**config.mk**
```make
export PLATFORM = asap7
export DESIGN_NAME = dma_burst_sequencer
export DESIGN_NICKNAME = d
export VERILOG_FILES = /design/src/rtl/dma_burst_sequencer.sv
export SDC_FILE = /design/constraint.sdc
export NUM_CORES = 1
export LEC_CHECK = 0
export ABC_AREA = 0
export BUFFER_PORTS_ARGS = -buffer_cell BUFx2_ASAP7_75t_R
export CAP_MARGIN = 25
export CORE_MARGIN = 3
export CORE_UTILIZATION = 65
export CORNER = WC
export CTS_CLUSTER_DIAMETER = 25
export DETAILED_ROUTE_END_ITERATION = 10
export PLACE_DENSITY = 0.9
export SYNTH_ARGS = -nofsm -noshare
export SYNTH_HDL_FRONTEND = slang
export SYNTH_SLANG_ARGS = --single-unit
```
**constraint.sdc**
```tcl
# times in ps, capacitances in fF
create_clock -name m_axi_aclk -period 1300 [get_ports m_axi_aclk]
set_input_delay 130 -clock m_axi_aclk [delete_from_list [all_inputs] [get_ports m_axi_aclk]]
set_output_delay 130 -clock m_axi_aclk [all_outputs]
set_load 5 [all_outputs]
```
**src/rtl/dma_burst_sequencer.sv**
```systemverilog
// dma_burst_sequencer
//
// Splits one large memory transfer job into AXI-legal bursts and issues them
// one at a time to a single DMA channel over its start/addr/len/size/busy
// control interface. Each burst is limited to MAX_BURST beats and never
// crosses a BOUNDARY-byte address boundary.
//
// Optional feature macro: DMA_SEQ_ERR_EN
//   defined   : jobs with zero beats or an address not aligned to the beat
//               size are rejected at accept with a one-cycle err_o pulse.
//   undefined : address bits below the beat size are forced to zero at
//               accept, a zero-beat job completes with a done_o pulse, and
//               err_o is constant 0.
//
// Ports:
//   m_axi_aclk     in   clock
//   m_axi_aresetn  in   synchronous active-low reset
//   job_valid      in   job request valid
//   job_ready      out  job accepted when high (IDLE only)
//   job_addr       in   job start byte address
//   job_beats      in   total beats of the job
//   job_size       in   AXI size code, beat bytes = 2^job_size
//   ch_start_o     out  one-cycle burst start pulse to the channel
//   ch_addr_o      out  burst start address
//   ch_len_o       out  burst length minus one
//   ch_size_o      out  burst size code
//   ch_busy_i      in   channel busy
//   busy_o         out  job in progress
//   done_o         out  one-cycle pulse when the job completes
//   err_o          out  one-cycle pulse when a job is rejected
module dma_burst_sequencer #(
   parameter int ADDR_W    = 32,
   parameter int BEATS_W   = 20,
   parameter int MAX_BURST = 256,
   parameter int BOUNDARY  = 4096
) (
   input  logic               m_axi_aclk,
   input  logic               m_axi_aresetn,
   input  logic               job_valid,
   output logic               job_ready,
   input  logic [ADDR_W-1:0]  job_addr,
   input  logic [BEATS_W-1:0] job_beats,
   input  logic [2:0]         job_size,
   output logic               ch_start_o,
   output logic [ADDR_W-1:0]  ch_addr_o,
   output logic [7:0]         ch_len_o,
   output logic [2:0]         ch_size_o,
   input  logic               ch_busy_i,
   output logic               busy_o,
   output logic               done_o,
   output logic               err_o
);

   // Wide enough to hold BOUNDARY itself, not just offsets below it.
   localparam int BND_W = $clog2(BOUNDARY) + 1;

   typedef enum logic [2:0] {
      S_IDLE,
      S_CALC,
      S_ISSUE,
      S_HOLD,
      S_WAIT
   } state_t;

   state_t             state_q,   state_d;
   logic [ADDR_W-1:0]  addr_q,    addr_d;
   logic [BEATS_W-1:0] rem_q,     rem_d;
   logic [2:0]         size_q,    size_d;
   logic [8:0]         n_q,       n_d;
   logic [ADDR_W-1:0]  ch_addr_q, ch_addr_d;
   logic [7:0]         ch_len_q,  ch_len_d;
   logic [2:0]         ch_size_q, ch_size_d;
   logic               done_q,    done_d;
`ifdef DMA_SEQ_ERR_EN
   logic               err_q,     err_d;
`endif

   // Low address bits that must be zero for a beat of 2^size bytes.
   function automatic logic [ADDR_W-1:0] size_mask(input logic [2:0] size);
      return (ADDR_W'(1) << size) - ADDR_W'(1);
   endfunction

   // Next burst length: min(remaining, MAX_BURST, beats left before the
   // next boundary). Always >= 1 for a beat-aligned address.
   function automatic logic [8:0] burst_len(input logic [ADDR_W-1:0]  addr,
                                            input logic [BEATS_W-1:0] rem,
                                            input logic [2:0]         size);
      logic [BND_W-1:0] off;
      logic [BND_W-1:0] bnd;
      logic [31:0]      n;
      off = BND_W'(addr & ADDR_W'(BOUNDARY - 1));
      bnd = (BND_W'(BOUNDARY) - off) >> size;
      n   = 32'(rem);
      if (n > 32'(MAX_BURST)) n = 32'(MAX_BURST);
      if (n > 32'(bnd))       n = 32'(bnd);
      return n[8:0];
   endfunction

   always_comb begin
      state_d    = state_q;
      addr_d     = addr_q;
      rem_d      = rem_q;
      size_d     = size_q;
      n_d        = n_q;
      ch_addr_d  = ch_addr_q;
      ch_len_d   = ch_len_q;
      ch_size_d  = ch_size_q;
      done_d     = 1'b0;
`ifdef DMA_SEQ_ERR_EN
      err_d      = 1'b0;
`endif
      job_ready  = 1'b0;
      ch_start_o = 1'b0;

      case (state_q)
         S_IDLE: begin
            job_ready = 1'b1;
            if (job_valid) begin
`ifdef DMA_SEQ_ERR_EN
               if (job_beats == '0 || (job_addr & size_mask(job_size)) != '0) begin
                  err_d = 1'b1;
               end else begin
                  addr_d  = job_addr;
                  rem_d   = job_beats;
                  size_d  = job_size;
                  state_d = S_CALC;
               end
`else
               addr_d = job_addr & ~size_mask(job_size);
               rem_d  = job_beats;
               size_d = job_size;
               // A zero-beat job finishes on the spot without a burst.
               if (job_beats == '0) begin
                  done_d = 1'b1;
               end else begin
                  state_d = S_CALC;
               end
`endif
            end
         end

         S_CALC: begin
            n_d       = burst_len(addr_q, rem_q, size_q);
            ch_addr_d = addr_q;
            ch_len_d  = 8'(n_d - 9'd1);
            ch_size_d = size_q;
            state_d   = S_ISSUE;
         end

         S_ISSUE: begin
            if (!ch_busy_i) begin
               ch_start_o = 1'b1;
               state_d    = S_HOLD;
            end
         end

         // Gives the channel one cycle to raise busy after the start pulse.
         S_HOLD: begin
            state_d = S_WAIT;
         end

         S_WAIT: begin
            if (!ch_busy_i) begin
               addr_d = addr_q + (ADDR_W'(n_q) << size_q);
               rem_d  = rem_q - BEATS_W'(n_q);
               if (rem_d == '0) begin
                  done_d  = 1'b1;
                  state_d = S_IDLE;
               end else begin
                  state_d = S_CALC;
               end
            end
         end

         default: begin
            state_d = S_IDLE;
         end
      endcase
   end

   always_ff @(posedge m_axi_aclk) begin
      if (!m_axi_aresetn) begin
         state_q   <= S_IDLE;
         addr_q    <= '0;
         rem_q     <= '0;
         size_q    <= '0;
         n_q       <= '0;
         ch_addr_q <= '0;
         ch_len_q  <= '0;
         ch_size_q <= '0;
         done_q    <= 1'b0;
      end else begin
         state_q   <= state_d;
         addr_q    <= addr_d;
         rem_q     <= rem_d;
         size_q    <= size_d;
         n_q       <= n_d;
         ch_addr_q <= ch_addr_d;
         ch_len_q  <= ch_len_d;
         ch_size_q <= ch_size_d;
         done_q    <= done_d;
      end
   end

`ifdef DMA_SEQ_ERR_EN
   always_ff @(posedge m_axi_aclk) begin
      if (!m_axi_aresetn) begin
         err_q <= 1'b0;
      end else begin
         err_q <= err_d;
      end
   end

   assign err_o = err_q;
`else
   assign err_o = 1'b0;
`endif

   assign busy_o    = (state_q != S_IDLE);
   assign done_o    = done_q;
   assign ch_addr_o = ch_addr_q;
   assign ch_len_o  = ch_len_q;
   assign ch_size_o = ch_size_q;

endmodule

```
Word-level counts from Yosys, hierarchy flattened
Index checks and enable logic that the tools add are counted.
{"block": "classes", "add_sub_neg": 5, "n_mul": 0, "n_div": 0, "n_lt_le_gt_ge": 2, "n_eq_ne": 8, "n_shift": 3, "mux": 24, "n_bitwise": 2, "n_reduce_logical": 8}
{"cell": "$mux W32", "n": 3}
{"cell": "$pmux W32 S2", "n": 1}
{"cell": "$mux W20", "n": 3}
{"cell": "$logic_not A20 Y1", "n": 2}
{"cell": "$pmux W20 S2", "n": 1}
{"cell": "$add A32 B32 Y32", "n": 1}
{"cell": "$and A32 B32 Y32", "n": 1}
{"cell": "$gt A32 B13 Y1", "n": 1}
{"cell": "$not A32 Y32", "n": 1}
{"cell": "$shl A1 B3 Y32 const A", "n": 1}
{"cell": "$shl A9 B3 Y32", "n": 1}
{"cell": "$sub A32 B2 Y32 const B", "n": 1}
{"cell": "$gt A20 B9 Y1 const B", "n": 1}
{"cell": "$sub A20 B9 Y20", "n": 1}
{"cell": "$mux W9", "n": 2}
{"cell": "$pmux W3 S5", "n": 1}
{"cell": "$shr A13 B3 Y13", "n": 1}
{"cell": "$sub A13 B12 Y13 const A", "n": 1}
{"cell": "$mux W3", "n": 4}
{"cell": "$mux W1", "n": 8}
{"cell": "$ne A2 B2 Y1 const B", "n": 4}
{"cell": "$sub A8 B1 Y8 const B", "n": 1}
{"cell": "$eq A3 B2 Y1 const B", "n": 2}
{"cell": "$reduce_and A4 Y1", "n": 1}
{"cell": "8 further kinds", "n": 8}
{"block": "totals", "regBits": 111, "latch_bits": 0, "ram_bits": 0, "romBits": 0, "input_bits": 59, "memories": 0}

Depth between registers and ports, before layout
Gate-level depths: netlist of the first run.
{"block": "logic_depth", "ltp_word": 7, "mapped_depth": 19}

Worst setup path after synthesis of the first run
OpenSTA, ideal clock, no wires.
{"block": "synth_path", "kind": "reg2reg", "from": "register size_q[0]", "to": "register addr_q[30]", "arrival_time_ps": 868.9, "path_slack_ps": 402.3, "stages_incl_launch_ff": 19, "n_path_buf": 3, "path_cell_list": "DFFHQNx1 > BUFx2 > BUFx2 > NOR2x1 > AO21x1 > AND2x2 > INVx1 > FAx1 > OA21x2 > MAJx2 > AOI22x1 > MAJx2 > OA22x2 > OAI21x1 > AO21x1 > BUFx2 > AND3x1 > AND5x1 > OA31x2"}
{"block": "synth_between", "elab_chain_len": 4}
{"item": "from (decl)", "line_no": "68", "source": "logic [2:0] size_q, size_d;"}
{"item": "from (signal assigned)", "line_no": "196", "source": "size_q <= size_d;"}
{"item": "$shl A9 B3 Y32", "line_no": "164", "source": "addr_d = addr_q + (ADDR_W'(n_q) << size_q);"}
{"item": "$add A32 B32 Y32", "line_no": "164"}
{"item": "$mux W32", "line_no": "163", "source": "if (!ch_busy_i) begin"}
{"item": "$pmux W32 S2", "line_no": "115", "source": "case (state_q)"}
{"item": "to (signal assigned)", "line_no": "194", "source": "addr_q <= addr_d;"}
{"item": "to (decl)", "line_no": "66", "source": "logic [ADDR_W-1:0] addr_q, addr_d;"}
Every way passes these cells. The select of a mux whose other input is x is not followed.
A chain may end at the register's enable or synchronous reset.

Worst setup path after layout of the first run
{"block": "layout_path", "from": "register addr_q[1]", "to": "register ch_len_q[7], in the netlist ch_len_o[7]"}
{"block": "layout_between", "elab_chain_len": 6}
{"item": "$sub A13 B12 Y13 *", "line_no": "92", "source": "bnd = (BND_W'(BOUNDARY) - off) >> size;"}
{"item": "$shr A13 B3 Y13 *", "line_no": "92"}
{"item": "$gt A32 B13 Y1", "line_no": "95", "source": "if (n > 32'(bnd)) n = 32'(bnd);"}
{"item": "$mux W9 *", "line_no": "95"}
{"item": "$mux W9 *", "line_no": "115"}
{"item": "$sub A8 B1 Y8 *", "line_no": "145", "source": "ch_len_d = 8'(n_d - 9'd1);"}
{"item": "to (signal assigned)", "line_no": "199", "source": "ch_len_q <= ch_len_d;"}
{"item": "to (decl)", "line_no": "71", "source": "logic [7:0] ch_len_q, ch_len_d;"}
Mark *: on every way between the ends. The rest lies on a longest branch, timed or not. The select of a mux whose other input is x is not followed.

==> results of run 1 <==
-- Yosys cell counts, types with 8 or more instances --
cell        n
OR2x2      23
AOI211x1   27
AND5x1     11
INVx1     126
AND4x1     35
OA211x2   103
MAJx2      27
OA21x2     54
XNOR2x2    37
AND3x1     50
AO21x1     81
AO221x1     8
AOI21x1    25
NAND3x1     8
BUFx3      13
OR4x1      12
NOR2x1     44
OAI21x1    15
OR3x1      45
XOR2x2     11
DFFHQNx1  111
AND2x2     59
BUFx2     137
NAND2x1   102
-- worst paths after layout --
kind	slack, ps	to	depth (start not counted)	from
setup / recovery	179	ch_len_o[7]	12	addr_q[1]
hold / removal	59	addr_q[26]	3	job_addr[26]
setup reg to reg	179	ch_len_o[7]	12	addr_q[1]
hold reg to reg	85	ch_len_o[2]	1	ch_len_o[2]
-- placed cells by master (no fill, tap or decap), drive strengths merged, types with 8 or more instances in the layout --
cell	count
AND4	38
OR2	23
NAND3	8
OR4	12
AO21	82
DFFHQN	111
AND5	13
AOI21	25
OA21	54
MAJ	27
NOR2	44
NAND2	102
INV	130
BUF	131
AND2	59
XOR2	12
AND3	50
AO221	9
AOI211	27
OAI21	15
OA211	103
XNOR2	38
OR3	45
-- per-layer routing --
metal	global-route usage, %	share of wire [%]
M2	20.2	34
M5	2.15	3.5
M7	0	0
M3	16.8	45
M6	0	0.15
M4	4.50	17
-- per-stage QoR --
stage | std cells | setup WS [ps] | util (%) | instance area, sq um | power (mW)
finish | 1329 | 179 | 67.6 | 146 | 0.420
global route | 1329 | 144 | 67.6 | 146 | 0.433
CTS | 1329 | 191 | 67.6 | 146 | 0.418
detailed placement | 1313 | 206 | 66.5 | 144 | 0.375
global placement | 1313 | 228 | 66.5 | 144 | 0.372
floorplan | 1243 | 402 | - | 144 | 0.355
-- state kept, by name, indices dropped and copies added, names as in the netlist, 3 cells and up --
name,count
ch_addr_o,32
state_q,3
size_q,3
rem_q,20
n_q,9
ch_size_o,3
addr_q,32
ch_len_o,8
-- logic make-up (layout without fill, tap and decap cells) --
group                      after synthesis  after routing  synth area share (%)
AOI/OAI and AO/OA                      357            357                  29.9
xor gates and xnor gates                50             50                  5.57
adders and majority gates               31             31                  3.02
buffers and inverters                  286            264                  12.5
DFF                                    111            111                  22.4
other                                    1              1                0.0303
and+or+nand+nor                        407            407                  26.6
-- critical path: cells and delay by family (launching register included) --
| family | cells | cell delay [ps] |
|---|---|---|
| simple gates | 7 | 603 |
| compound gates | 5 | 328 |
| flops | 1 | 159 |
-- power by group through the flow --
stage / logic (mW) / clock network [mW] / registers (mW)
global route: 0.258 / 0.0477 / 0.128
global placement: 0.243 / 0 / 0.129
CTS: 0.246 / 0.0454 / 0.126
floorplan: 0.236 / 0 / 0.120
finish: 0.248 / 0.0456 / 0.127
detailed placement: 0.245 / 0 / 0.130
-- area by class of cell --
cell class	instances	area [sq um]	share of cell area [%]
clock buffer	9	0.919	0.627
clock inverter	7	1.50	1.03
inverter	126	5.51	3.76
multi-input combinational	845	93.9	64.1
sequential	111	32.4	22.1
tap	108	3.15	2.15
tie	1	0.0437	0.0299
timing repair buffer	122	8.98	6.13
==> metrics.cfg, run 1 <==
[grt]
grt_usage_pct=8.94
grt_max_degree=72
grt_overflow=0
grt_pass1_vias=9815
grt_pass1_wl_um=5140

[detailed_routing]
drcViolationCount=0
vias_per_cell=8.43
m3_length_um=1500
ant_nets=0
drt-m2-wl_um=1130
dr.pass1.iters=4
finalWirelength_um=3340
drt_iter0_markers=340
routedWlPerCell_um=2.52
m4_length_um=585
vias=11200

[floorplanning]
die_area_sq_um=437
die_w_um=20.9
ioPinCount=107
start_util_pct=66.7
core_sq_um=217
rows=54
die_h_um=20.9

[hold_path]
hold_path.class=input pin to flip-flop

[sta]
final_max_slew_viol_count=0
period_share_pct=86.2
relSlewSlack_pct=23.6
fin_setup_tns_ps=0
finClkSkew_ps=10.2
clock.fmax_ghz=0.892
post-route-min-period_ps=1121
whs_ps=58.9
setup_violations=0
hold_viol_final=0
rsz0062_at_grt=false
tightest_slew_ps=245

[yosys]
syn-instance-count=1243
syn_area_per_cell_sq_um=0.116
synth_nets=1306
async_reset_ff_share_pct=0
ys_types=49
ys_seq_area_share_pct=22.4
yosys.area.top_type_share_pct=22.4
synth-seq-cells=111
syn_area_sq_um=144
ys.warnings.count=1
yosysTopAreaCell=DFFHQNx1
ys_top_cells_by_area=DFFHQNx1, OA211x2, BUFx2
ys.flop_type=DFFHQNx1

[setup_path]
crit_top_cell=AND4x1
slowest_stage=AND4x1
worstPathRequired_ps=1382
cp.arrival_ps=1203
worstSetupStartpointType=flip-flop
crit_path_max_incr_delay_ps=169
path_class=flip-flop to flip-flop
endpoint_kind=flip-flop
worstPathCellList=AND4x1 -> AND4x1 -> NOR3x1 -> AO222x2 -> AOI221x1 -> AND3x1 -> AND4x1 -> AOI211x1 -> NOR2x1 -> AO21x1 -> AND5x1 -> AO221x2
path_max_fanout=16

[placement]
hpwl_um=2580
io_buffers=105
place.gp.congestion=0.621

[pwr]
ir_drop_mv=1.23
p_int_uw=235
p_per_area_nw_per_um2=2870
switching_share_pct=43.6
p_sw_uw=183
clkPwrFrac_pct=10.8
sequentialPowerShare_pct=30.2
leakagePower_nw=1730
combPwrFrac_pct=59.0

[clock_tree]
hold_buffers=0
path_clk_slew_ps=57
root_buffer=BUFx4
cts_tree=built
cts_made_buffers=9
h-tree-depth=3
insertion_delay_ps=106
clock_path_buffers=2
cts_resized=0
cts_sinks=111
cts_setup_buffers=0

[run_status]
status=complete, no violations

[job]
drv_cap=0

[cells_and_area]
num-fill-cells=1077
antennaDiodeCount=0
layout.nets=1279
drive_gt1_share_pct=39.5
area_growth_pct=1.36

Note: power is estimated with default switching activity, not from simulation.
==> run 2, diff against run 1 <==
--- a/config.mk
+++ b/config.mk
@@ -11,6 +11,7 @@
 export CORE_MARGIN = 3
 export CORE_UTILIZATION = 65
 export CORNER = WC
+export CTS_BUF_LIST = BUFx8_ASAP7_75t_R
 export CTS_CLUSTER_DIAMETER = 25
 export DETAILED_ROUTE_END_ITERATION = 10
 export PLACE_DENSITY = 0.9
==> run 2 against run 1 <==
  * Register-to-register slack improved by 7 ps
  * Final cell count stayed put
  * Hold slack gained 26 ps
  * Critical endpoint unchanged
==> metrics.cfg, run 2 (same netlist as run 1, synthesis figures left out) <==
[cells_and_area]
final_common_cell=INVx1  ; unchanged
drive_gt1_share_pct=39.5  ; unchanged
mostFrequentLayoutCells=INVx1, BUFx2, DFFHQNx1  ; unchanged
area_growth_pct=1.82  ; was 1.36%
layout.nets=1279  ; unchanged
antennaDiodeCount=0  ; unchanged
num-fill-cells=1069  ; was 1077

[detailed_routing]
ant_nets=0  ; unchanged
routedWlPerCell_um=2.53  ; was 2.52 um
vias=11200  ; about the same
drt_iter0_markers=355  ; was 340
vias_per_cell=8.40  ; was 8.43
m3_length_um=1530  ; was 1500 um
m4_length_um=594  ; was 585 um
drt-m2-wl_um=1120  ; was 1130 um
drcViolationCount=0  ; unchanged
dr.pass1.iters=4  ; unchanged
finalWirelength_um=3360  ; was 3340 um

[setup_path]
worstPathRequired_ps=1361  ; was 1382 ps
r2r-start=addr_q[1]  ; unchanged
crit_top_cell=AND4x1  ; unchanged
worstSetupStartpointType=flip-flop  ; unchanged
cp.arrival_ps=1175  ; was 1203 ps
path_max_fanout=16  ; unchanged
ff2ff_setup_slack_ps=186  ; was 179 ps
slowest_stage=AND4x1  ; unchanged
r2r_cells=12  ; unchanged
endpoint_kind=flip-flop  ; unchanged
r2r-end=ch_len_o[7]  ; unchanged
crit_path_max_incr_delay_ps=168  ; was 169 ps
path_class=flip-flop to flip-flop  ; unchanged
worstPathCellList=AND4x1 -> AND4x1 -> NOR3x1 -> AO222x2 -> AOI221x1 -> AND3x1 -> AND4x1 -> AOI211x1 -> NOR2x1 -> AO21x1 -> AND5x1 -> AO221x2  ; unchanged

[hold_path]
min_to=ch_len_o[2]  ; was addr_q[26]
hold_path.class=flip-flop to flip-flop  ; was input pin to flip-flop
worstHoldStart=ch_len_o[2]  ; was job_addr[26]
hold_path_depth=1  ; was 3

[grt]
grtUsagem3_pct=16.9  ; was 16.8%
grt_max_degree=72  ; unchanged
grt_pass1_wl_um=5170  ; was 5140 um
grt_overflow=0  ; unchanged
gr-max-usage-layer=M2  ; unchanged
m4_usage_pct=4.58  ; was 4.50%
grt_usage_pct=9.01  ; was 8.94%
grt_pass1_vias=9832  ; was 9815
use_m2_pct=20.2  ; about the same

[pwr]
finalPower_uw=430  ; was 420 uW
leakagePower_nw=1740  ; was 1730 nW
p_per_area_nw_per_um2=2920  ; was 2870 nW/um^2
ir_drop_mv=1.20  ; was 1.23 mV

[placement]
io_buffers=105  ; unchanged
hpwl_um=2580  ; unchanged
place.gp.congestion=0.621  ; unchanged

[sta]
relSlewSlack_pct=25.9  ; was 23.6%
setup_violations=0  ; unchanged
fin_setup_tns_ps=0  ; unchanged
finClkSkew_ps=7.39  ; was 10.2 ps
tightest_slew_ps=237  ; was 245 ps
period_share_pct=85.7  ; was 86.2%
final_max_slew_viol_count=0  ; unchanged
hold_viol_final=0  ; unchanged
post-route-min-period_ps=1114  ; was 1121 ps
rsz0062_at_grt=false  ; unchanged
clock.fmax_ghz=0.898  ; was 0.892 GHz

[clock_tree]
cts_tree=built  ; unchanged
hold_buffers=0  ; unchanged
cts_setup_buffers=0  ; unchanged
insertion_delay_ps=85  ; was 106 ps
root_buffer=BUFx8  ; was BUFx4
h-tree-depth=3  ; unchanged
cts_made_buffers=9  ; unchanged
cts_resized=0  ; unchanged
cts_sinks=111  ; unchanged
clock_path_buffers=2  ; unchanged
path_clk_slew_ps=33  ; was 57 ps

[run_status]
status=complete, no violations  ; unchanged

[job]
drv_cap=0  ; unchanged

[floorplanning]
start_util_pct=66.7  ; unchanged
core_sq_um=217  ; unchanged
rows=54  ; unchanged
die_h_um=20.9  ; unchanged
ioPinCount=107  ; unchanged
die_w_um=20.9  ; unchanged
die_area_sq_um=437  ; unchanged

## run 2: changes by cell type in the layout (fill, tap and decap cells not counted)
cell	previous run	this run
BUFx4	9	0
BUFx8	0	9
## run 2: cell type report
type	count	area [sq um]	share of cell area (%)
Multi-Input combinational cell	845	93.9	63.9
Sequential cell	111	32.4	22.0
Timing Repair Buffer	122	8.98	6.11
Inverter	126	5.51	3.75
Tap cell	108	3.15	2.14
Clock buffer	9	1.57	1.07
Clock inverter	7	1.50	1.02
Tie cell	1	0.0437	0.0297
## run 2: worst max-delay path by stage
stage | startpoint | endpoint | slack [ps] | depth (start not counted)
global route | addr_q[1] | ch_len_o[7] | 155 | 12
detailed placement | addr_q[1] | ch_len_o[7] | 206 | 12
finish | addr_q[1] | ch_len_o[7] | 186 | 12
floorplan | size_q[0] | addr_q[30] | 402 | 18
global placement | addr_q[1] | ch_len_o[7] | 228 | 12
CTS | addr_q[1] | ch_len_o[7] | 199 | 12
## run 2: per-layer routing
layer	part of all wire [%]	vias up
M4	18	92
M7	0	-
M2	33	5886
M3	46	937
M6	0.059	0
M5	3.3	4
M1	-	4240
## run 2: through the flow
step / util, % / hold WS, ps / std cells / instance area, sq um / worst slack, ps
CTS: 67.9 / 83.5 / 1329 / 147 / 199
floorplan: - / 82.5 / 1243 / 144 / 402
finish: 67.9 / 85.3 / 1329 / 147 / 186
global placement: 66.5 / 85.5 / 1313 / 144 / 228
detailed placement: 66.5 / 86.0 / 1313 / 144 / 206
global route: 67.9 / 85.3 / 1329 / 147 / 155
## run 2: power breakdown
group          switching, mW  total (mW)  internal [mW]
logic                  0.130       0.248          0.116
registers             0.0211       0.127          0.106
clock network         0.0323      0.0546         0.0222
total                  0.184       0.430          0.244
## run 2: worst max-delay path, delay by kind of cell (launching register included)
kind,cells,cell delay (ps)
simple gates,7,603
flops,1,152
compound gates,5,328
